Note: the PDK is modified. The flow below ran on ASAP7 with modified .lib files, in which the cells' delays, pin capacitances and power were randomly rescaled. The results are therefore not those of the original ASAP7. The other PDK files (.lef, .gds, wire RC) are unchanged.

$ cat config.mk
export PLATFORM = asap7
export DESIGN_NAME = tone_detector_flat
export DESIGN_NICKNAME = d
export VERILOG_FILES = /design/src/rtl/tone_detector_pkg.sv /design/src/rtl/tone_detector_if.sv /design/src/rtl/tone_detector_sync_edge.sv /design/src/rtl/tone_detector.sv /design/src/flat_wrapper.sv
export SDC_FILE = /design/constraint.sdc
export NUM_CORES = 1
export LEC_CHECK = 0
export BUFFER_PORTS_ARGS = -buffer_cell BUFx3_ASAP7_75t_R
export CORE_ASPECT_RATIO = 0.75
export CORE_MARGIN = 1
export CORE_UTILIZATION = 59
export CORNER = WC
export DETAILED_ROUTE_END_ITERATION = 8
export PLACE_DENSITY = 0.81
export SYNTH_ARGS = -nofsm -noshare
export SYNTH_HDL_FRONTEND = slang
export SYNTH_SLANG_ARGS = --single-unit
export WC_NLDM_LIB_FILES = /design/modified/asap7sc7p5t_AO_RVT_SS_nldm_211120.lib /design/modified/asap7sc7p5t_INVBUF_RVT_SS_nldm_220122.lib /design/modified/asap7sc7p5t_OA_RVT_SS_nldm_211120.lib /design/modified/asap7sc7p5t_SIMPLE_RVT_SS_nldm_211120.lib /design/modified/asap7sc7p5t_SEQ_RVT_SS_nldm_220123.lib
$ cat constraint.sdc
# times in ps, capacitances in fF
create_clock -name clk -period 1565 [get_ports clk]
set_input_delay 78.25 -clock clk [delete_from_list [all_inputs] [get_ports clk]]
set_output_delay 78.25 -clock clk [all_outputs]
set_load 5 [all_outputs]
$ cat src/rtl/tone_detector_pkg.sv
// tone_detector_pkg: default timing for the piezo tone receiver and its state encoding
package tone_detector_pkg;
    localparam int M_6             = 37936;
    localparam int HALF_PERIOD_DEF = M_6 + 1;
    localparam int TOL_DEF         = 64;
    localparam int LOCK_COUNT_DEF  = 4;
    localparam int CNT_W_DEF       = 17;
    typedef enum logic [1:0] {IDLE, MEASURE, LOCKED} state_t;
endpackage

$ cat src/rtl/tone_detector_if.sv
// tone_detector_if: control, tone line and status signals of the tone detector
interface tone_detector_if import tone_detector_pkg::*; #(
    parameter int CNT_W = CNT_W_DEF
);
    logic             enable;
    logic             tone_in;
    logic             tone_present;
    logic             edge_err;
    logic [CNT_W-1:0] half_period;
    modport master (output enable, tone_in, input tone_present, half_period, edge_err);
    modport slave  (input enable, tone_in, output tone_present, half_period, edge_err);
endinterface

$ cat src/rtl/tone_detector_sync_edge.sv
// tone_detector_sync_edge: three-flop synchroniser with a one-cycle pulse on either input edge
module tone_detector_sync_edge (
    input  logic clk,
    input  logic rstn,
    input  logic din,
    output logic edge_out
);
    logic s1, s2, s3;
    always_ff @(posedge clk or negedge rstn)
        if (!rstn) {s1, s2, s3} <= '0;
        else       {s1, s2, s3} <= {din, s1, s2};
    assign edge_out = s2 ^ s3;
endmodule

$ cat src/rtl/tone_detector.sv
// tone_detector: locks onto a square-wave tone whose edge spacing stays within HALF_PERIOD +/- TOL
module tone_detector import tone_detector_pkg::*; #(
    parameter int HALF_PERIOD = HALF_PERIOD_DEF,
    parameter int TOL         = TOL_DEF,
    parameter int LOCK_COUNT  = LOCK_COUNT_DEF,
    parameter int CNT_W       = CNT_W_DEF
) (
    input logic            clk,
    input logic            rstn,
    tone_detector_if.slave bus
);
    localparam int GW = $clog2(LOCK_COUNT + 1);
    localparam logic [CNT_W:0]   LO  = (CNT_W+1)'(HALF_PERIOD - TOL);
    localparam logic [CNT_W:0]   HI  = (CNT_W+1)'(HALF_PERIOD + TOL);
    localparam logic [CNT_W-1:0] TMO = CNT_W'(HALF_PERIOD + TOL);
    logic             tog, good, tmo, present, err;
    logic [CNT_W-1:0] cnt, hp;
    logic [CNT_W:0]   n;
    logic [GW-1:0]    good_cnt, good_nxt;
    state_t           state;
    tone_detector_sync_edge u_sync (
        .clk      (clk),
        .rstn     (rstn),
        .din      (bus.tone_in),
        .edge_out (tog)
    );
    assign n        = {1'b0, cnt} + (CNT_W+1)'(1);
    assign good     = n >= LO && n <= HI;
    assign tmo      = cnt >= TMO;
    assign good_nxt = good_cnt + GW'(1);
    // an edge coinciding with the timeout threshold is still measured as an interval
    always_ff @(posedge clk or negedge rstn)
        if (!rstn) begin
            cnt      <= '0;
            good_cnt <= '0;
            state    <= IDLE;
            present  <= 1'b0;
            hp       <= '0;
            err      <= 1'b0;
        end else if (!bus.enable) begin
            cnt      <= '0;
            good_cnt <= '0;
            state    <= IDLE;
            present  <= 1'b0;
            err      <= 1'b0;
        end else begin
            cnt <= tog ? '0 : (&cnt ? cnt : cnt + CNT_W'(1));
            err <= 1'b0;
            if (tog && state == IDLE) begin
                state    <= MEASURE;
                good_cnt <= '0;
            end else if (tog) begin
                hp <= &cnt ? cnt : n[CNT_W-1:0];
                if (!good) begin
                    err      <= 1'b1;
                    good_cnt <= '0;
                    present  <= 1'b0;
                    state    <= MEASURE;
                end else if (state == MEASURE) begin
                    good_cnt <= good_nxt;
                    if (good_nxt == GW'(LOCK_COUNT)) begin
                        state   <= LOCKED;
                        present <= 1'b1;
                    end
                end
            end else if (state != IDLE && tmo) begin
                state    <= IDLE;
                present  <= 1'b0;
                good_cnt <= '0;
            end
        end
    assign bus.tone_present = present;
    assign bus.half_period  = hp;
    assign bus.edge_err     = err;
endmodule

$ cat src/flat_wrapper.sv
// flat-port wrapper written by rule: the top's interface ports become plain ports
module tone_detector_flat import tone_detector_pkg::*;
#(
    parameter int HALF_PERIOD = HALF_PERIOD_DEF,
    parameter int TOL         = TOL_DEF,
    parameter int LOCK_COUNT  = LOCK_COUNT_DEF,
    parameter int CNT_W       = CNT_W_DEF
)
  (clk, rstn, bus_enable, bus_tone_in, bus_tone_present, bus_half_period, bus_edge_err);
  tone_detector_if #(.CNT_W(CNT_W)) bus_i ();
  input logic clk;
  input logic rstn;
  input wire logic [$bits(bus_i.enable)-1:0] bus_enable;
  input wire logic [$bits(bus_i.tone_in)-1:0] bus_tone_in;
  output wire logic [$bits(bus_i.tone_present)-1:0] bus_tone_present;
  output wire logic [$bits(bus_i.half_period)-1:0] bus_half_period;
  output wire logic [$bits(bus_i.edge_err)-1:0] bus_edge_err;
  assign bus_i.enable = bus_enable;
  assign bus_i.tone_in = bus_tone_in;
  assign bus_tone_present = bus_i.tone_present;
  assign bus_half_period = bus_i.half_period;
  assign bus_edge_err = bus_i.edge_err;
  tone_detector #(.HALF_PERIOD(HALF_PERIOD), .TOL(TOL), .LOCK_COUNT(LOCK_COUNT), .CNT_W(CNT_W)) u_core (.clk(clk), .rstn(rstn), .bus(bus_i));
endmodule
$ cat asap7_excerpts/config.mk
# Some lines of asap7/config.mk
# The design's config.mk overrides what is set with ?=.
export DONT_USE_CELLS          = *x1p*_ASAP7* *xp*_ASAP7*
export DONT_USE_CELLS          += SDF* ICG*
export IO_PLACER_H             ?= M4
export IO_PLACER_V             ?= M5
export MIN_ROUTING_LAYER       ?= M2
export MIN_CLK_ROUTING_LAYER   ?= M4
export MAX_ROUTING_LAYER       ?= M7
$ cat asap7_excerpts/tech.lef
# Some lines of asap7/lef/asap7_tech_1x_201209.lef
LAYER M2
  TYPE ROUTING ;
  DIRECTION HORIZONTAL ;
  WIDTH 0.018 ;
  PITCH 0.045 0.036 ;
END M2
LAYER M3
  TYPE ROUTING ;
  DIRECTION VERTICAL ;
  PITCH 0.036 ;
  WIDTH 0.018 ;
END M3
LAYER M4
  TYPE ROUTING ;
  DIRECTION HORIZONTAL ;
  PITCH 0.048 ;
  WIDTH 0.024 ;
END M4
LAYER M5
  TYPE ROUTING ;
  DIRECTION VERTICAL ;
  PITCH 0.048 ;
  WIDTH 0.024 ;
END M5
LAYER M6
  TYPE ROUTING ;
  DIRECTION HORIZONTAL ;
  PITCH 0.064 ;
  WIDTH 0.032 ;
END M6
LAYER M7
  TYPE ROUTING ;
  DIRECTION VERTICAL ;
  PITCH 0.064 ;
  WIDTH 0.032 ;
  TYPE ROUTING ;
  DIRECTION VERTICAL ;
END M7
# Some lines of asap7/lef/asap7sc7p5t_28_R_1x_220121a.lef
SITE asap7sc7p5t
  CLASS CORE ;
  SIZE 0.054 BY 0.270 ;
END asap7sc7p5t
$ cat asap7_excerpts/setRC.tcl
# Some lines of asap7/setRC.tcl
# kohm/um and fF/um, for estimates until the routed wires are extracted.
set_layer_rc -layer M2 -resistance 4.62311E-02 -capacitance 1.84542E-01
set_layer_rc -layer M3 -resistance 3.63251E-02 -capacitance 1.53955E-01
set_layer_rc -layer M4 -resistance 2.03083E-02 -capacitance 1.89434E-01
set_layer_rc -layer M5 -resistance 1.93005E-02 -capacitance 1.71593E-01
set_layer_rc -layer M6 -resistance 1.18619E-02 -capacitance 1.76146E-01
set_layer_rc -layer M7 -resistance 1.25311E-02 -capacitance 1.47030E-01
set_wire_rc -signal -resistance 3.23151E-02 -capacitance 1.73323E-01
set_wire_rc -clock -resistance 5.13971E-02 -capacitance 1.44549E-01
$ cat asap7_excerpts/modified/cells.lib
/* modified .lib (not the original values) */
/* An excerpt, not the whole library; the values are the modified ones that the flow read. Cells:
   for some kinds of gate, the type with the most total area after synthesis of run 1. Some cells of
   the worst setup path after synthesis of run 1 are included. Delay tables are given for some arcs
   of that path, cut to the rows and columns near its slews and loads. Where several tables fit an
   arc's edges, the slowest sets its delay; tables that set no delay on this path are left out. The
   other tables are samples, cut to their first index points. Units and nominal conditions, the same
   in each file, are given once. Other cells, attributes and tables are omitted. */
/* /design/modified/asap7sc7p5t_AO_RVT_SS_nldm_211120.lib (modified) */
library (asap7sc7p5t_AO_RVT_SS_nldm_211120) {
  delay_model : table_lookup;
  capacitive_load_unit (1,ff);
  leakage_power_unit : "1pW";
  time_unit : "1ps";
  voltage_unit : "1V";
  nom_voltage : 0.63;
  lu_table_template (delay_template_7x7_x1) {
    variable_1 : input_net_transition;
    variable_2 : total_output_net_capacitance;
  }
  cell (AO21x1_ASAP7_75t_R) {
    area : 0.08748;
    leakage_power () {
      value : 1148.81;
    }
    pin (Y) {
      direction : output;
      function : "(A1 * A2) + (B)";
    }
    pin (A1) {
      direction : input;
      capacitance : 0.756324;
      rise_capacitance : 0.756324;
      fall_capacitance : 0.745378;
    }
    pin (A2) {
      direction : input;
      capacitance : 0.77653;
      rise_capacitance : 0.776181;
      fall_capacitance : 0.77653;
    }
    pin (B) {
      direction : input;
      capacitance : 0.777837;
      rise_capacitance : 0.772251;
      fall_capacitance : 0.777837;
    }
  }
  cell (AOI211x1_ASAP7_75t_R) {
    area : 0.17496;
    pin (Y) {
      direction : output;
      function : "(!A1 * !B * !C) + (!A2 * !B * !C)";
      timing () {
        related_pin : "A1";
        timing_sense : negative_unate;
        timing_type : combinational;
        cell_rise (delay_template_7x7_x1) {
          index_1 ("10, 20, 40, 80");
          index_2 ("2.88, 5.76, 11.52");
          values ( \
            "69.4072, 114.957, 205.956", \
            "73.1871, 118.725, 209.805", \
            "79.7233, 125.268, 216.267", \
            "90.8336, 137.493, 228.18" \
          );
        }
      }
    }
    pin (A1) {
      direction : input;
      capacitance : 1.11827;
      rise_capacitance : 1.11446;
      fall_capacitance : 1.11827;
    }
    pin (A2) {
      direction : input;
      capacitance : 1.23901;
      rise_capacitance : 1.22504;
      fall_capacitance : 1.23901;
    }
    pin (B) {
      direction : input;
      capacitance : 1.20557;
      rise_capacitance : 1.19273;
      fall_capacitance : 1.20557;
    }
    pin (C) {
      direction : input;
      capacitance : 1.32948;
      rise_capacitance : 1.32948;
      fall_capacitance : 1.32529;
    }
  }
}
/* /design/modified/asap7sc7p5t_INVBUF_RVT_SS_nldm_220122.lib (modified) */
library (asap7sc7p5t_INVBUF_RVT_SS_nldm_211120) {
  lu_table_template (delay_template_7x7_x1) {
    variable_1 : input_net_transition;
    variable_2 : total_output_net_capacitance;
  }
  power_lut_template (power_template_7x7_x1) {
    variable_1 : input_transition_time;
    variable_2 : total_output_net_capacitance;
  }
  cell (BUFx6f_ASAP7_75t_R) {
    area : 0.1458;
    leakage_power () {
      value : 4469.59;
    }
    pin (Y) {
      direction : output;
      function : "A";
      timing () {
        related_pin : "A";
        timing_sense : positive_unate;
        timing_type : combinational;
        cell_fall (delay_template_7x7_x1) {
          index_1 ("40, 80");
          index_2 ("5.76, 11.52, 23.04");
          values ( \
            "70.3732, 80.482, 98.4091", \
            "89.0717, 99.7837, 118.124" \
          );
        }
      }
    }
    pin (A) {
      direction : input;
      capacitance : 1.11924;
      rise_capacitance : 1.11924;
      fall_capacitance : 1.11802;
    }
  }
  cell (INVx1_ASAP7_75t_R) {
    area : 0.04374;
    leakage_power () {
      value : 876.876;
    }
    pin (Y) {
      direction : output;
      function : "!A";
      timing () {
        related_pin : "A";
        timing_sense : negative_unate;
        timing_type : combinational;
        cell_rise (delay_template_7x7_x1) {
          index_1 ("5, 10");
          index_2 ("0.72, 1.44");
          values ( \
            "11.2277, 16.5243", \
            "13.2272, 18.5604" \
          );
        }
      }
      internal_power () {
        related_pin : "A";
        rise_power (power_template_7x7_x1) {
          index_1 ("5, 10");
          index_2 ("0.72, 1.44");
          values ( \
            "0.111219, 0.112936", \
            "0.10804, 0.110487" \
          );
        }
      }
    }
    pin (A) {
      direction : input;
      capacitance : 0.81606;
      rise_capacitance : 0.81606;
      fall_capacitance : 0.815138;
    }
  }
}
/* /design/modified/asap7sc7p5t_OA_RVT_SS_nldm_211120.lib (modified) */
library (asap7sc7p5t_OA_RVT_SS_nldm_211120) {
  lu_table_template (delay_template_7x7_x1) {
    variable_1 : input_net_transition;
    variable_2 : total_output_net_capacitance;
  }
  power_lut_template (power_template_7x7_x1) {
    variable_1 : input_transition_time;
    variable_2 : total_output_net_capacitance;
  }
  cell (OA211x2_ASAP7_75t_R) {
    area : 0.11664;
    pin (Y) {
      direction : output;
      function : "(A1 * B * C) + (A2 * B * C)";
      timing () {
        related_pin : "B";
        timing_sense : positive_unate;
        timing_type : combinational;
        when : "(A1 * A2 * C)";
        cell_fall (delay_template_7x7_x1) {
          index_1 ("20, 40");
          index_2 ("1.44, 2.88, 5.76");
          values ( \
            "58.7229, 65.0701, 75.0324", \
            "65.8878, 72.2307, 82.2412" \
          );
        }
      }
    }
    pin (A1) {
      direction : input;
      capacitance : 0.606374;
      rise_capacitance : 0.603072;
      fall_capacitance : 0.606374;
    }
    pin (A2) {
      direction : input;
      capacitance : 0.64508;
      rise_capacitance : 0.64508;
      fall_capacitance : 0.644477;
    }
    pin (B) {
      direction : input;
      capacitance : 0.489022;
      rise_capacitance : 0.489022;
      fall_capacitance : 0.482313;
    }
    pin (C) {
      direction : input;
      capacitance : 0.502709;
      rise_capacitance : 0.502709;
      fall_capacitance : 0.49348;
    }
  }
  cell (OA21x2_ASAP7_75t_R) {
    area : 0.10206;
    leakage_power () {
      value : 1672.11;
    }
    pin (Y) {
      direction : output;
      function : "(A1 * B) + (A2 * B)";
      internal_power () {
        related_pin : "B";
        when : "(!A1 * A2)";
        rise_power (power_template_7x7_x1) {
          index_1 ("5, 10, 20");
          index_2 ("1.44, 2.88");
          values ( \
            "0.148666, 0.155197", \
            "0.146586, 0.152887", \
            "0.143073, 0.148779" \
          );
        }
      }
    }
    pin (A1) {
      direction : input;
      capacitance : 0.687427;
      rise_capacitance : 0.681164;
      fall_capacitance : 0.687427;
    }
    pin (A2) {
      direction : input;
      capacitance : 0.727518;
      rise_capacitance : 0.727518;
      fall_capacitance : 0.726474;
    }
    pin (B) {
      direction : input;
      capacitance : 0.712355;
      rise_capacitance : 0.712355;
      fall_capacitance : 0.704233;
    }
  }
}
/* /design/modified/asap7sc7p5t_SIMPLE_RVT_SS_nldm_211120.lib (modified) */
library (asap7sc7p5t_SIMPLE_RVT_SS_nldm_211120) {
  lu_table_template (delay_template_7x7_x1) {
    variable_1 : input_net_transition;
    variable_2 : total_output_net_capacitance;
  }
  cell (AND2x2_ASAP7_75t_R) {
    area : 0.08748;
    leakage_power () {
      value : 1806.77;
    }
    pin (Y) {
      direction : output;
      function : "(A * B)";
      timing () {
        related_pin : "A";
        timing_sense : positive_unate;
        timing_type : combinational;
        cell_rise (delay_template_7x7_x1) {
          index_1 ("5, 10, 20");
          index_2 ("1.44, 2.88, 5.76");
          values ( \
            "33.9979, 40.8149, 52.8216", \
            "35.7112, 42.5248, 54.5399", \
            "38.8585, 45.6509, 57.6623" \
          );
        }
      }
    }
    pin (A) {
      direction : input;
      capacitance : 0.59517;
      rise_capacitance : 0.59517;
      fall_capacitance : 0.581415;
    }
    pin (B) {
      direction : input;
      capacitance : 0.652216;
      rise_capacitance : 0.651551;
      fall_capacitance : 0.652216;
    }
  }
  cell (NAND2x1_ASAP7_75t_R) {
    area : 0.08748;
    leakage_power () {
      value : 979.104;
    }
    pin (Y) {
      direction : output;
      function : "(!A) + (!B)";
      timing () {
        related_pin : "A";
        timing_sense : negative_unate;
        timing_type : combinational;
        cell_rise (delay_template_7x7_x1) {
          index_1 ("5, 10");
          index_2 ("0.72, 1.44");
          values ( \
            "29.1357, 38.3742", \
            "32.336, 41.6538" \
          );
        }
      }
    }
    pin (A) {
      direction : input;
      capacitance : 1.10988;
      rise_capacitance : 1.10988;
      fall_capacitance : 1.0709;
    }
    pin (B) {
      direction : input;
      capacitance : 1.10933;
      rise_capacitance : 1.10922;
      fall_capacitance : 1.10933;
    }
  }
  cell (NOR2x1_ASAP7_75t_R) {
    area : 0.08748;
    leakage_power () {
      value : 973.822;
    }
    pin (Y) {
      direction : output;
      function : "(!A * !B)";
      timing () {
        related_pin : "A";
        timing_sense : negative_unate;
        timing_type : combinational;
        cell_rise (delay_template_7x7_x1) {
          index_1 ("5, 10, 20");
          index_2 ("0.72, 1.44, 2.88");
          values ( \
            "20.0804, 26.7765, 40.0226", \
            "22.4306, 29.1764, 42.477", \
            "26.4992, 33.2954, 46.6769" \
          );
        }
      }
    }
    pin (A) {
      direction : input;
      capacitance : 1.08124;
      rise_capacitance : 1.05006;
      fall_capacitance : 1.08124;
    }
    pin (B) {
      direction : input;
      capacitance : 1.099;
      rise_capacitance : 1.099;
      fall_capacitance : 1.09702;
    }
  }
  cell (OR3x1_ASAP7_75t_R) {
    area : 0.08748;
    leakage_power () {
      value : 1742.52;
    }
    pin (Y) {
      direction : output;
      function : "(A) + (B) + (C)";
    }
    pin (A) {
      direction : input;
      capacitance : 0.708441;
      rise_capacitance : 0.708441;
      fall_capacitance : 0.707486;
    }
    pin (B) {
      direction : input;
      capacitance : 0.659065;
      rise_capacitance : 0.650559;
      fall_capacitance : 0.659065;
    }
    pin (C) {
      direction : input;
      capacitance : 0.659737;
      rise_capacitance : 0.648212;
      fall_capacitance : 0.659737;
    }
  }
  cell (OR4x2_ASAP7_75t_R) {
    area : 0.11664;
    pin (Y) {
      direction : output;
      function : "(A) + (B) + (C) + (D)";
      timing () {
        related_pin : "C";
        timing_sense : positive_unate;
        timing_type : combinational;
        cell_fall (delay_template_7x7_x1) {
          index_1 ("20, 40, 80");
          index_2 ("1.44, 2.88, 5.76");
          values ( \
            "123.957, 136.446, 156.015", \
            "129.735, 142.251, 161.838", \
            "141.453, 153.973, 173.428" \
          );
        }
      }
    }
    pin (A) {
      direction : input;
      capacitance : 0.712602;
      rise_capacitance : 0.712602;
      fall_capacitance : 0.708905;
    }
    pin (B) {
      direction : input;
      capacitance : 0.655021;
      rise_capacitance : 0.647585;
      fall_capacitance : 0.655021;
    }
    pin (C) {
      direction : input;
      capacitance : 0.651961;
      rise_capacitance : 0.643193;
      fall_capacitance : 0.651961;
    }
    pin (D) {
      direction : input;
      capacitance : 0.675038;
      rise_capacitance : 0.662983;
      fall_capacitance : 0.675038;
    }
  }
  cell (TIEHIx1_ASAP7_75t_R) {
    area : 0.04374;
    leakage_power () {
      value : 1.64764;
    }
    pin (H) {
      direction : output;
      function : "1";
    }
  }
  cell (XOR2x2_ASAP7_75t_R) {
    area : 0.16038;
    leakage_power () {
      value : 4772.72;
    }
    pin (Y) {
      direction : output;
      function : "(A * !B) + (!A * B)";
      timing () {
        related_pin : "A";
        timing_sense : positive_unate;
        timing_type : combinational;
        when : "!B";
        cell_rise (delay_template_7x7_x1) {
          index_1 ("5, 10, 20");
          index_2 ("1.44, 2.88, 5.76");
          values ( \
            "53.7784, 63.7184, 80.8452", \
            "56.1497, 66.0685, 83.1831", \
            "60.2346, 70.1531, 87.2401" \
          );
        }
      }
    }
    pin (A) {
      direction : input;
      capacitance : 0.948926;
      rise_capacitance : 0.877528;
      fall_capacitance : 0.948926;
    }
    pin (B) {
      direction : input;
      capacitance : 1.00929;
      rise_capacitance : 1.00929;
      fall_capacitance : 1.00033;
    }
  }
}
/* /design/modified/asap7sc7p5t_SEQ_RVT_SS_nldm_220123.lib (modified) */
library (asap7sc7p5t_SEQ_RVT_SS_nldm_220123) {
  lu_table_template (delay_template_7x7) {
    variable_1 : input_net_transition;
    variable_2 : total_output_net_capacitance;
  }
  power_lut_template (passive_power_template_7x1) {
    variable_1 : input_transition_time;
  }
  cell (DFFASRHQNx1_ASAP7_75t_R) {
    area : 0.37908;
    leakage_power () {
      value : 4725.18;
    }
    pin (QN) {
      direction : output;
      function : "IQN";
      timing () {
        related_pin : "CLK";
        timing_sense : non_unate;
        timing_type : rising_edge;
        cell_fall (delay_template_7x7) {
          index_1 ("5, 10");
          index_2 ("0.72, 1.44");
          values ( \
            "138.997, 155.178", \
            "142.167, 158.384" \
          );
        }
      }
    }
    pin (CLK) {
      direction : input;
      capacitance : 0.646633;
      rise_capacitance : 0.646633;
      fall_capacitance : 0.64576;
      internal_power () {
        when : "(!D * !RESETN * !SETN * !QN)";
        rise_power (passive_power_template_7x1) {
          index_1 ("5, 10, 20");
          values ( \
            "0.231372, 0.229659, 0.226945" \
          );
        }
      }
    }
    pin (D) {
      direction : input;
      capacitance : 0.786438;
      rise_capacitance : 0.786438;
      fall_capacitance : 0.777323;
    }
    pin (RESETN) {
      direction : input;
      capacitance : 1.049;
      rise_capacitance : 1.049;
      fall_capacitance : 1.04459;
    }
    pin (SETN) {
      direction : input;
      capacitance : 1.52935;
      rise_capacitance : 1.52935;
      fall_capacitance : 1.52859;
    }
    ff (IQN,IQNN) {
      clear : "!SETN";
      clocked_on : "CLK";
      next_state : "!D";
      preset : "!RESETN";
    }
  }
}
(results with the modified .lib)
# [Use of the excerpt's cells after synthesis of run 1]
[synth_cell_usage] lib_cell="DFFASRHQNx1" count=44 total_area_um2=16.680
[synth_cell_usage] lib_cell="OA21x2" count=27 total_area_um2=2.756
[synth_cell_usage] lib_cell="INVx1" count=30 total_area_um2=1.312
[synth_cell_usage] lib_cell="OR3x1" count=15 total_area_um2=1.312
[synth_cell_usage] lib_cell="AND2x2" count=14 total_area_um2=1.225
[synth_cell_usage] lib_cell="XOR2x2" count=6 total_area_um2=0.962
[synth_cell_usage] lib_cell="NOR2x1" count=10 total_area_um2=0.875
[synth_cell_usage] lib_cell="AO21x1" count=8 total_area_um2=0.700
[synth_cell_usage] lib_cell="NAND2x1" count=7 total_area_um2=0.612
[synth_cell_usage] lib_cell="BUFx6f" count=3 total_area_um2=0.437
[synth_cell_usage] lib_cell="OA211x2" count=3 total_area_um2=0.350
[synth_cell_usage] lib_cell="OR4x2" count=3 total_area_um2=0.350
[synth_cell_usage] lib_cell="AOI211x1" count=1 total_area_um2=0.175
[synth_cell_usage] lib_cell="TIEHIx1" count=1 total_area_um2=0.044
[synth_cell_usage] lib_cell="other types (22)" count=59 total_area_um2=6.561
[synth_cell_usage] lib_cell="total" count=231 total_area_um2=34.350

# [Cell delays on the worst setup path before layout of run 1]
# OpenSTA, ideal clock, no wires.
[synth_path_start] path_kind="reg2reg" launch_clock_arrival_ps=0.0
[synth_path_arcs] lib_cell="DFFASRHQNx1" arc="CLK to QN" edges="rise to fall" input_transition_ps=0.0 fanout=1 load_cap_fF=1.12 cell_delay_ps=144.8 t_out_ps=144.8
[synth_path_arcs] lib_cell="BUFx6f" arc="A to Y" edges="fall to fall" input_transition_ps=70.0 fanout=7 load_cap_fF=5.86 cell_delay_ps=84.6 t_out_ps=229.3
[synth_path_arcs] lib_cell="OR4x1" arc="A to Y" edges="fall to fall" input_transition_ps=35.2 fanout=1 load_cap_fF=1.12 cell_delay_ps=101.8 t_out_ps=331.2
[synth_path_arcs] lib_cell="BUFx6f" arc="A to Y" edges="fall to fall" input_transition_ps=49.4 fanout=10 load_cap_fF=8.40 cell_delay_ps=79.4 t_out_ps=410.6
[synth_path_arcs] lib_cell="OR4x2" arc="C to Y" edges="fall to fall" input_transition_ps=40.2 fanout=4 load_cap_fF=3.93 cell_delay_ps=149.4 t_out_ps=560.0
[synth_path_arcs] lib_cell="AO221x1" arc="B2 to Y" edges="fall to fall" input_transition_ps=74.2 fanout=1 load_cap_fF=0.48 cell_delay_ps=96.4 t_out_ps=656.4
[synth_path_arcs] lib_cell="OA211x2" arc="B to Y" edges="fall to fall" input_transition_ps=31.9 fanout=1 load_cap_fF=1.12 cell_delay_ps=61.6 t_out_ps=718.0
[synth_path_arcs] lib_cell="AOI211x1" arc="A1 to Y" edges="fall to rise" input_transition_ps=23.3 fanout=9 load_cap_fF=8.01 cell_delay_ps=155.3 t_out_ps=873.3
[synth_path_arcs] lib_cell="AO21x2" arc="A1 to Y" edges="rise to rise" input_transition_ps=305.3 fanout=5 load_cap_fF=3.74 cell_delay_ps=135.2 t_out_ps=1008.5
[synth_path_arcs] lib_cell="AO221x2" arc="A2 to Y" edges="rise to rise" input_transition_ps=68.8 fanout=1 load_cap_fF=0.79 cell_delay_ps=96.9 t_out_ps=1105.4
[synth_path_end] t_arrival_ps=1105.4 required_ps=1495.9 setup_slack_ps=390.5

(results with the modified .lib)
==> impl_results.rst, run 1 <==
.. list-table::
   :header-rows: 1

   * - Metric
     - Value
   * - Final estimated routing congestion in global placement
     - 0.511
   * - Die area
     - 93.1 um2
   * - Synth Area per Inst
     - 0.149 um2
   * - Crit-path slowest cell
     - DFFASRHQNx1
   * - Vias per Instance
     - 6.36
   * - Grt ovf
     - 0
   * - Data required, critical path
     - 1696 ps
   * - CTS hold repair buffers
     - 7
   * - Summed instance area of the synthesized netlist
     - 34.4 um2
   * - Maximum fanout count along the critical path
     - 14
   * - Max clock buf depth
     - 2
   * - Number of gates on the worst path with buffers counted
     - 8
   * - TritonCTS sink count
     - 44
   * - Data arrival time of the critical path
     - 1476 ps
   * - Number of buffers created by CTS
     - 5
   * - Detailed Route WL
     - 516 um
   * - Worst slew margin
     - 24.2%
   * - Stage delay of the slowest cell on the critical path
     - 269 ps
   * - Register-to-Register Setup Slack
     - 220 ps
   * - Total of endpoints with negative setup slack in the final report
     - 0
   * - NumNets Final
     - 307
   * - Pin count of the biggest net entering global routing
     - 34
   * - Tightest Hold Check Type
     - in -> reg
   * - Area fraction in and, or, nand and nor cells after synthesis
     - 20.7%
   * - Worst Clk Skew
     - 20.1 ps
   * - Outcome
     - finished, final reports clean
   * - Sequential area share after synthesis
     - 48.6%
   * - Io pins
     - 23
   * - Count of nets left with antenna violations after detail routing
     - 0
   * - Total global routing track utilization
     - 7.27%
   * - Inserted Diodes
     - 0
   * - Initial core utilization
     - 60.6%
   * - Cells along the critical path
     - OR4x2, OR3x2, OR3x1, OR3x1, NOR2x1, BUFx2, OR3x1, OA21x2
   * - First-pass GRT wire length
     - 882 um
   * - Crit path buffers/inverters
     - 1
   * - Pwr per Cell Area
     - 1880 nW/um2
   * - Beginning of the critical path
     - u_core.cnt[4]$_DFFE_PN0P_
   * - Reg2Reg Capture Point
     - u_core.bus.half_period[15]$_DFFE_PN0P_
   * - Proportion of layout cells with a drive suffix above 1
     - 38.9%
   * - Wire per inst
     - 1.47 um
   * - TritonCTS clock tree
     - done
   * - Setup WS pre-CTS
     - 270 ps
   * - Async set-reset flop share out of synthesis
     - 100%
   * - Setup repair after global routing missed its margin
     - no
   * - Placed wire-length estimate after detailed placement
     - 379 um
   * - Htree depth
     - 2
   * - Placement Rows
     - 24
   * - Critical R2R Launch
     - u_core.cnt[4]$_DFFE_PN0P_
   * - Clock latency of the later-clocked register in the worst-skew pair
     - 170 ps
   * - Largest family of logic cells by synthesized area
     - simple AND/OR/NAND/NOR gates
   * - Post-synthesis to final-layout area growth
     - 16.7%
   * - Number of global-route vias before repair
     - 1999
   * - Final worst slack
     - 220 ps
   * - Cell type with the highest occurrence count on the critical path
     - OR3x1
   * - Primary FF master, synth
     - DFFASRHQNx1
   * - Distinct cell type count after synthesis
     - 36
   * - Library cell used as clock root buffer
     - BUFx2
   * - Max frequency
     - 744 MHz
   * - CP delay by family, top
     - simple AND/OR/NAND/NOR gates
   * - Total vias in the final route
     - 2233
   * - Final total negative setup slack
     - 0 ps
   * - Leak Pwr
     - 407 nW
   * - Critical Path Source Type
     - flop
   * - Part of the cycle the worst path needs
     - 85.9%
   * - Worst Tran Pin Value
     - 243 ps
   * - Xor and xnor fraction of the mapped netlist area
     - 4.20%
   * - Clock-pin slew on the worst setup and hold paths
     - 137 ps
   * - Worst R2R Path Depth
     - 8
   * - Die boundary width
     - 10.8 um
   * - #FFs+latches synth
     - 44
   * - Detailed Route Iter0 Violations
     - 52
   * - Count of port buffers added during placement
     - 22
   * - Number of buffers inserted to repair setup after CTS
     - 0
   * - Total core area
     - 56.7 um2
   * - First-pass detailed-route iteration total
     - 4
   * - Last element of the critical path
     - u_core.bus.half_period[15]$_DFFE_PN0P_
   * - Worst ir drop on vdd
     - 0.000645 V
   * - Cells after Synth
     - 231
   * - Share of synthesized cell area in full adder, half adder and majority cells
     - 0%
   * - Critical Setup Path Class
     - reg -> reg
   * - Worst Setup End Kind
     - flop
   * - Number of design rule violations left after detail routing
     - 0
   * - Final slew viol count
     - 0
   * - Max-Cap Viols
     - 0
   * - Synth Warn #
     - 1
   * - Hold Fails Final Rpt
     - 0
   * - Vert. Die Dim
     - 8.61 um
   * - Post-layout min period
     - 1345 ps
   * - Complex-gate fraction of the synthesized area
     - 18.9%
## kinds of logic (layout without fill, tap and decap cells)
kind of cell	Yosys count	count (layout)
other	1	44
AO/OA/AOI/OAI	57	57
buffers and inverters	43	72
XOR/XNOR	9	9
AND/OR/NAND/NOR	77	77
flip-flops	44	44
## worst min path at each step
stage           startpoint                            end  slack, ps  depth (start not counted)
6_report       bus_tone_in     u_core.u_sync.s1$_DFF_PN0_         27                          4
5_1_grt        bus_tone_in     u_core.u_sync.s1$_DFF_PN0_         17                          4
4_1_cts        bus_tone_in     u_core.u_sync.s1$_DFF_PN0_         23                          4
3_5_place_dp   bus_tone_in     u_core.u_sync.s1$_DFF_PN0_         93                          1
3_3_place_gp   bus_tone_in     u_core.u_sync.s1$_DFF_PN0_         92                          1
2_1_floorplan         rstn  u_core.bus.edge_err$_DFF_PN0_         29                          0
## registers in the layout, summed over array words and instances (netlist names)
name / cells
u_core.bus.edge_err: 1
u_core.bus.half_period: 17
u_core.bus.tone_present: 1
u_core.cnt: 17
u_core.good_cnt: 3
u_core.state: 2
u_core.u_sync.s1: 1
u_core.u_sync.s2: 1
u_core.u_sync.s3: 1
## cells in the final DEF (no fill, tap or decap), drive strengths merged
cell | netlist | routed
AND2 | 14 | 14
AND3 | 8 | 8
AND4 | 2 | 2
AND5 | 1 | 1
AO21 | 9 | 9
AO221 | 4 | 4
AO31 | 1 | 1
AOI21 | 4 | 4
AOI211 | 1 | 1
AOI22 | 2 | 2
BUF | 13 | 42
DFFASRHQN | 44 | 44
INV | 30 | 30
NAND2 | 7 | 7
NOR2 | 10 | 10
NOR3 | 1 | 1
OA21 | 27 | 27
OA211 | 3 | 3
OA31 | 1 | 1
OAI21 | 5 | 5
OR2 | 13 | 13
OR3 | 16 | 16
OR4 | 4 | 4
OR5 | 1 | 1
TIEHI | 1 | 44
XNOR2 | 3 | 3
XOR2 | 6 | 6
## cells in the mapped netlist (2+ instances only)
cell type | instances | share of area (%)
AND2x2 | 14 | 3.6
AND3x1 | 8 | 2.0
AO21x1 | 8 | 2.0
AO221x1 | 2 | 0.85
AO221x2 | 2 | 0.93
AOI21x1 | 4 | 1.4
AOI22x1 | 2 | 0.85
BUFx2 | 5 | 1.1
BUFx3 | 4 | 1.0
BUFx6f | 3 | 1.3
DFFASRHQNx1 | 44 | 49
INVx1 | 30 | 3.8
NAND2x1 | 7 | 1.8
NOR2x1 | 10 | 2.5
OA211x2 | 3 | 1.0
OA21x2 | 27 | 8.0
OAI21x1 | 5 | 1.7
OR2x2 | 10 | 2.5
OR2x4 | 3 | 1.0
OR3x1 | 15 | 3.8
OR4x2 | 3 | 1.0
XNOR2x2 | 3 | 1.4
XOR2x2 | 6 | 2.8
## tightest hold or removal path, delay by kind of cell
family | cells | cell delay (ps)
buf+inv | 4 | 196
## per-layer routing
layer / global-route usage [%] / vias up / wire, um
M4: 2.61 / 14 / 54
M1: - / 863 / -
M3: 12.8 / 125 / 234
M7: 0 / - / 0
M6: 0 / 0 / 0
M2: 18.8 / 1231 / 215
M5: 1.70 / 0 / 11
## power breakdown
| part | switching, mW | total (mW) | internal (mW) |
|---|---|---|---|
| Sequential | 0.00186 | 0.0287 | 0.0267 |
| Combinational | 0.0153 | 0.0293 | 0.0137 |
| Clock | 0.0103 | 0.0174 | 0.00708 |
| Total | 0.0274 | 0.0753 | 0.0475 |
## cell type report
class                      instances  area (um2)
timing repair buffer              35        3.00
multi-input combinational        143        15.0
sequential                        44        16.7
inverter                          30        1.31
fill                             308        16.6
clock buffer                       7       0.714
tie                               44        1.92
tap                               48        1.40
## stage by stage
step | cell area [um2] | hold WS [ps] | power [mW] | util (%) | cells
floorplan | 36.2 | 29.4 | 0.0502 | - | 274
global route | 40.1 | 17.2 | 0.0776 | 70.7 | 351
global placement | 38.8 | 92.3 | 0.0579 | 68.4 | 337
CTS | 40.1 | 22.6 | 0.0757 | 70.7 | 351
finish | 40.1 | 26.7 | 0.0753 | 70.7 | 351
detailed placement | 38.8 | 92.6 | 0.0582 | 68.4 | 337
Note: power is estimated with default switching activity, not from simulation.
==> run 2: changes to the inputs <==
==> constraint.sdc (replaced) <==
# times in ps, capacitances in fF
create_clock -name clk -period 1565 [get_ports clk]
set_input_delay 313 -clock clk [delete_from_list [all_inputs] [get_ports clk]]
set_output_delay 313 -clock clk [all_outputs]
set_load 5 [all_outputs]
(results with the modified .lib)
==> run 2 against run 1 <==
Combinational power is 1% lower; sequential power hardly changed; global-route usage is 0.13 points lower; largest cell class unchanged.
==> impl_results.rst, run 2 (synthesized netlist as in run 1, its figures left out) <==
.. list-table::
   :header-rows: 1

   * - Metric
     - Value
   * - Tightest Hold Check Type
     - in -> reg
   * - Cells along the critical path
     - OR4x2, OR3x2, OR3x1, OR3x1, NOR2x1, BUFx2, OR3x1, OA21x2
   * - Post-layout min period
     - 1343 ps
   * - CTS hold repair buffers
     - 0
   * - Worst R2R Path Depth
     - 8
   * - Number of global-route vias before repair
     - 1979
   * - Cell type with the highest occurrence count on the critical path
     - OR3x1
   * - Overall power consumption
     - 0.0750 mW
   * - Total global routing track utilization
     - 7.14%
   * - Placed wire-length estimate after detailed placement
     - 379 um
   * - Inserted Diodes
     - 0
   * - Data arrival time of the critical path
     - 1474 ps
   * - Critical Setup Path Class
     - reg -> reg
   * - Total core area
     - 56.7 um2
   * - Hold Fails Final Rpt
     - 0
   * - Proportion of layout cells with a drive suffix above 1
     - 37.5%
   * - Most frequent cells in the layout
     - DFFASRHQNx1, TIEHIx1, INVx1
   * - Outcome
     - finished, final reports clean
   * - Worst ir drop on vdd
     - 0.000643 V
   * - Count of port buffers added during placement
     - 22
   * - Worst slew margin
     - 23.6%
   * - Detailed Route Iter0 Violations
     - 48
   * - Max frequency
     - 745 MHz
   * - Detailed Route WL
     - 508 um
   * - TritonCTS clock tree
     - done
   * - Maximum fanout count along the critical path
     - 14
   * - Placement Rows
     - 24
   * - Count of non-filler cells in the finished layout
     - 344
   * - Total of endpoints with negative setup slack in the final report
     - 0
   * - Critical Path Source Type
     - flop
   * - Clock-pin slew on the worst setup and hold paths
     - 137 ps
   * - Number of design rule violations left after detail routing
     - 0
   * - Worst Tran Pin Value
     - 244 ps
   * - Clock latency of the later-clocked register in the worst-skew pair
     - 172 ps
   * - First-pass detailed-route iteration total
     - 4
   * - Final total negative setup slack
     - 0 ps
   * - Pin count of the biggest net entering global routing
     - 35
   * - Worst Clk Skew
     - 22.2 ps
   * - Max-Cap Viols
     - 0
   * - Die area
     - 93.1 um2
   * - Die boundary width
     - 10.8 um
   * - NumNets Final
     - 300
   * - Vias per Instance
     - 6.41
   * - Leak Pwr
     - 400 nW
   * - TritonCTS sink count
     - 44
   * - Grt ovf
     - 0
   * - Final slew viol count
     - 0
   * - Library cell used as clock root buffer
     - BUFx2
   * - First-pass GRT wire length
     - 869 um
   * - Pwr per Cell Area
     - 1900 nW/um2
   * - Crit-path slowest cell
     - DFFASRHQNx1
   * - Total vias in the final route
     - 2206
   * - Worst Setup End Kind
     - flop
   * - Vert. Die Dim
     - 8.61 um
   * - Number of buffers created by CTS
     - 5
   * - Max clock buf depth
     - 2
   * - Number of fill cells in the layout
     - 309
   * - Io pins
     - 23
   * - Number of buffers inserted to repair setup after CTS
     - 0
   * - Part of the cycle the worst path needs
     - 85.8%
   * - Data required, critical path
     - 1696 ps
   * - Wire per inst
     - 1.48 um
   * - Final estimated routing congestion in global placement
     - 0.511
   * - Count of nets left with antenna violations after detail routing
     - 0
   * - Number of gates given a new drive strength after cts
     - 0
   * - Setup repair after global routing missed its margin
     - no
   * - Htree depth
     - 2
   * - Initial core utilization
     - 60.6%
   * - Number of cells after detailed placement
     - 337
   * - Post-synthesis to final-layout area growth
     - 14.9%
   * - Hold-critical path depth
     - 1
   * - Stage delay of the slowest cell on the critical path
     - 269 ps
[run 2: cell types whose count changed in the layout (fill, tap and decap cells not counted), sizes merged]
cell / delta
BUF: -7
[run 2: metrics by stage]
| step | instance area (um2) | hold WS [ps] | setup slack, ps | util (%) |
|---|---|---|---|---|
| after floorplan | 36.2 | 122 | 391 | - |
| after global placement | 38.8 | 122 | 269 | 68.4 |
| after detailed placement | 38.8 | 124 | 270 | 68.4 |
| after CTS | 39.5 | 100 | 229 | 69.6 |
| after global routing | 39.5 | 87.7 | 191 | 69.6 |
| final | 39.5 | 104 | 222 | 69.6 |
[run 2: area by class of cell]
type	count	area [um2]	area share, %
well taps	48	1.40	3.55
clock buffers	7	0.714	1.81
multi-input cells	143	15.0	38.1
inverters	30	1.31	3.32
tie cells	44	1.92	4.88
flip-flops and latches	44	16.7	42.3
repair buffers	28	2.39	6.06
[run 2: metal layers]
metal	vias to the layer above	track usage (%)	wire (um)
M7	-	0	0
M6	0	0	0
M5	0	1.70	12
M4	16	2.61	59
M3	132	12.6	229
M2	1209	18.5	207
M1	849	-	-
[run 2: worst max-delay path, delay by kind of cell (launching register included)]
family          cells  cell delay, ps
simple gates        6             806
flops               1             269
buf+inv             1             184
compound gates      1              39
[run 2: worst paths after layout]
check | from | slack, ps | to
max | u_core.cnt[4]$_DFFE_PN0P_ | 222 | u_core.bus.half_period[11]$_DFFE_PN0P_
min | bus_tone_in | 104 | u_core.u_sync.s1$_DFF_PN0_
max reg2reg | u_core.cnt[4]$_DFFE_PN0P_ | 222 | u_core.bus.half_period[11]$_DFFE_PN0P_
min reg2reg | u_core.u_sync.s1$_DFF_PN0_ | 118 | u_core.u_sync.s2$_DFF_PN0_
max in group asynchronous | rstn | 1156 | u_core.bus.half_period[6]$_DFFE_PN0P_
min in group asynchronous | rstn | 124 | u_core.bus.tone_present$_DFFE_PN0P_
[run 2: report_power, final]
part | switching, mW | internal [mW]
Combinational | 0.0152 | 0.0135
Sequential | 0.00185 | 0.0267
Clock | 0.0103 | 0.00708
==> run 3: changes to the inputs <==
--- a/config.mk
+++ b/config.mk
@@ -6,12 +6,14 @@
 export NUM_CORES = 1
 export LEC_CHECK = 0
 export BUFFER_PORTS_ARGS = -buffer_cell BUFx3_ASAP7_75t_R
+export CELL_PAD_IN_SITES_DETAIL_PLACEMENT = 0
+export CELL_PAD_IN_SITES_GLOBAL_PLACEMENT = 1
 export CORE_ASPECT_RATIO = 0.75
 export CORE_MARGIN = 1
-export CORE_UTILIZATION = 59
+export CORE_UTILIZATION = 49
 export CORNER = WC
 export DETAILED_ROUTE_END_ITERATION = 8
-export PLACE_DENSITY = 0.81
+export PLACE_DENSITY_LB_ADDON = 0.1
 export SYNTH_ARGS = -nofsm -noshare
 export SYNTH_HDL_FRONTEND = slang
 export SYNTH_SLANG_ARGS = --single-unit
(results with the modified .lib)
==> run 3 against run 2 <==
Cell area grew 0.30%; critical path type unchanged; critical path depth is the same; flip-flop and latch count is the same; total power grew 1.7%.
==> impl_results.rst, run 3 (synthesized netlist as in run 1, its figures left out) <==
.. list-table::
   :header-rows: 1

   * - Metric
     - Value
   * - Clock latency of the later-clocked register in the worst-skew pair
     - 170 ps
   * - Count of port buffers added during placement
     - 22
   * - Instance area after placement
     - 38.8 um2
   * - Worst R2R Path Depth
     - 8
   * - Vert. Die Dim
     - 9.25 um
   * - First-pass detailed-route iteration total
     - 4
   * - Number of gates given a new drive strength after cts
     - 0
   * - Library cell used as clock root buffer
     - BUFx2
   * - Inserted Diodes
     - 0
   * - Post-layout min period
     - 1337 ps
   * - Crit-path slowest cell
     - DFFASRHQNx1
   * - Critical Setup Path Class
     - reg -> reg
   * - Overall power consumption
     - 0.0762 mW
   * - Placement Rows
     - 26
   * - Detailed Route Iter0 Violations
     - 43
   * - Data arrival time of the critical path
     - 1468 ps
   * - CTS hold repair buffers
     - 0
   * - Worst Setup End Kind
     - flop
   * - First-pass GRT wire length
     - 910 um
   * - Final slew viol count
     - 0
   * - Worst slew margin
     - 9.42%
   * - Number of fill cells in the layout
     - 379
   * - Number of global-route vias before repair
     - 1974
   * - Number of design rule violations left after detail routing
     - 0
   * - Critical Path Source Type
     - flop
   * - Total vias in the final route
     - 2146
   * - Hold-critical path depth
     - 1
   * - Most frequent cells in the layout
     - DFFASRHQNx1, TIEHIx1, INVx1
   * - Leak Pwr
     - 401 nW
   * - Max-Cap Viols
     - 0
   * - Data required, critical path
     - 1696 ps
   * - Maximum fanout count along the critical path
     - 24
   * - TritonCTS clock tree
     - done
   * - Total of endpoints with negative setup slack in the final report
     - 0
   * - Die boundary width
     - 11.7 um
   * - Number of buffers created by CTS
     - 5
   * - Part of the cycle the worst path needs
     - 85.4%
   * - Setup repair after global routing missed its margin
     - no
   * - Crit path buffers/inverters
     - 1
   * - Grt ovf
     - 0
   * - Htree depth
     - 2
   * - Placed wire-length estimate after detailed placement
     - 413 um
   * - Post-synthesis to final-layout area growth
     - 15.2%
   * - Worst Tran Pin Value
     - 290 ps
   * - Detailed Route WL
     - 557 um
   * - Total core area
     - 67.5 um2
   * - Worst ir drop on vdd
     - 0.000622 V
   * - Hold Fails Final Rpt
     - 0
   * - Final estimated routing congestion in global placement
     - 0.549
   * - Proportion of layout cells with a drive suffix above 1
     - 37.3%
   * - NumNets Final
     - 299
   * - Io pins
     - 23
   * - TritonCTS sink count
     - 44
   * - Pin count of the biggest net entering global routing
     - 31
   * - Vias per Instance
     - 6.18
   * - Total global routing track utilization
     - 6.49%
   * - Initial core utilization
     - 50.9%
   * - Worst Clk Skew
     - 19.7 ps
   * - Max frequency
     - 748 MHz
   * - Die area
     - 108 um2
   * - Cell type with the highest occurrence count on the critical path
     - OR3x1
   * - Clock-pin slew on the worst setup and hold paths
     - 139 ps
   * - Number of buffers inserted to repair setup after CTS
     - 0
   * - Max clock buf depth
     - 2
   * - Stage delay of the slowest cell on the critical path
     - 284 ps
   * - Pwr per Cell Area
     - 1920 nW/um2
   * - Cells along the critical path
     - OR4x1, OR3x2, OR3x1, OR3x1, NOR2x1, BUFx3, OR2x2, AND2x2
   * - Tightest Hold Check Type
     - in -> reg
   * - Final design area excluding fillers
     - 39.6 um2
   * - Wire per inst
     - 1.61 um
   * - CP delay by family, top
     - simple AND/OR/NAND/NOR gates
   * - Number of gates on the worst path with buffers counted
     - 8
   * - Outcome
     - finished, final reports clean
   * - Count of nets left with antenna violations after detail routing
     - 0
   * - Final total negative setup slack
     - 0 ps
[run 3: cell count changes in the layout (fill, tap and decap cells not counted)]
cell / previous run / this run
BUFx12f: 1 / 0
BUFx10: 0 / 2
BUFx2: 11 / 9
[run 3: area by class of cell]
type / count / area [um2] / share of cell area [%]
Timing Repair Buffer: 27 / 2.33 / 5.89
Inverter: 30 / 1.31 / 3.31
Clock buffer: 7 / 0.773 / 1.95
Tie cell: 44 / 1.92 / 4.86
Sequential cell: 44 / 16.7 / 42.1
Multi-Input combinational cell: 143 / 15.0 / 38.0
Tap cell: 52 / 1.52 / 3.83
[run 3: worst paths after layout]
path | slack, ps | startpoint | endpoint
worst max-delay path | 228 | u_core.cnt[0]$_DFFE_PN0P_ | u_core.cnt[4]$_DFFE_PN0P_
worst min-delay path | 100 | bus_tone_in | u_core.u_sync.s1$_DFF_PN0_
worst max register to register | 228 | u_core.cnt[0]$_DFFE_PN0P_ | u_core.cnt[4]$_DFFE_PN0P_
worst min register to register | 118 | u_core.u_sync.s1$_DFF_PN0_ | u_core.u_sync.s2$_DFF_PN0_
max in group asynchronous | 1141 | rstn | u_core.cnt[11]$_DFFE_PN0P_
min in group asynchronous | 122 | rstn | u_core.bus.half_period[0]$_DFFE_PN0P_
[run 3: report_power, final]
group          internal, mW  switching [mW]
logic                0.0135          0.0153
registers            0.0267         0.00185
clock network       0.00824          0.0102
[run 3: per-stage QoR]
stage	setup slack (ps)	instances	hold slack [ps]	utilization, %
after global routing	195	347	85.5	58.7
after global placement	286	340	122	57.5
after floorplan	391	274	122	-
after CTS	232	347	95.3	58.7
after detailed placement	269	340	124	57.5
final	228	347	99.6	58.7
[run 3: per-layer routing]
metal  share of wire (%)  GRT usage [%]  wire length [um]  vias to the layer above
M7                     0              0                 0                        -
M3                    44           11.5               246                       95
M1                     -              -                 -                      847
M5                   1.6           1.47                 9                        0
M4                   7.2           2.34                40                       13
M6                     0              0                 0                        0
M2                    47           16.7               261                     1191
[run 3: worst register-to-register path, stage by stage, from the launching register on]
cell and delay (ps):
DFFASRHQNx1 284, OR4x1 234, OR3x2 175, OR3x1 126, OR3x1 133, NOR2x1 37
BUFx3 143, OR2x2 125, AND2x2 45
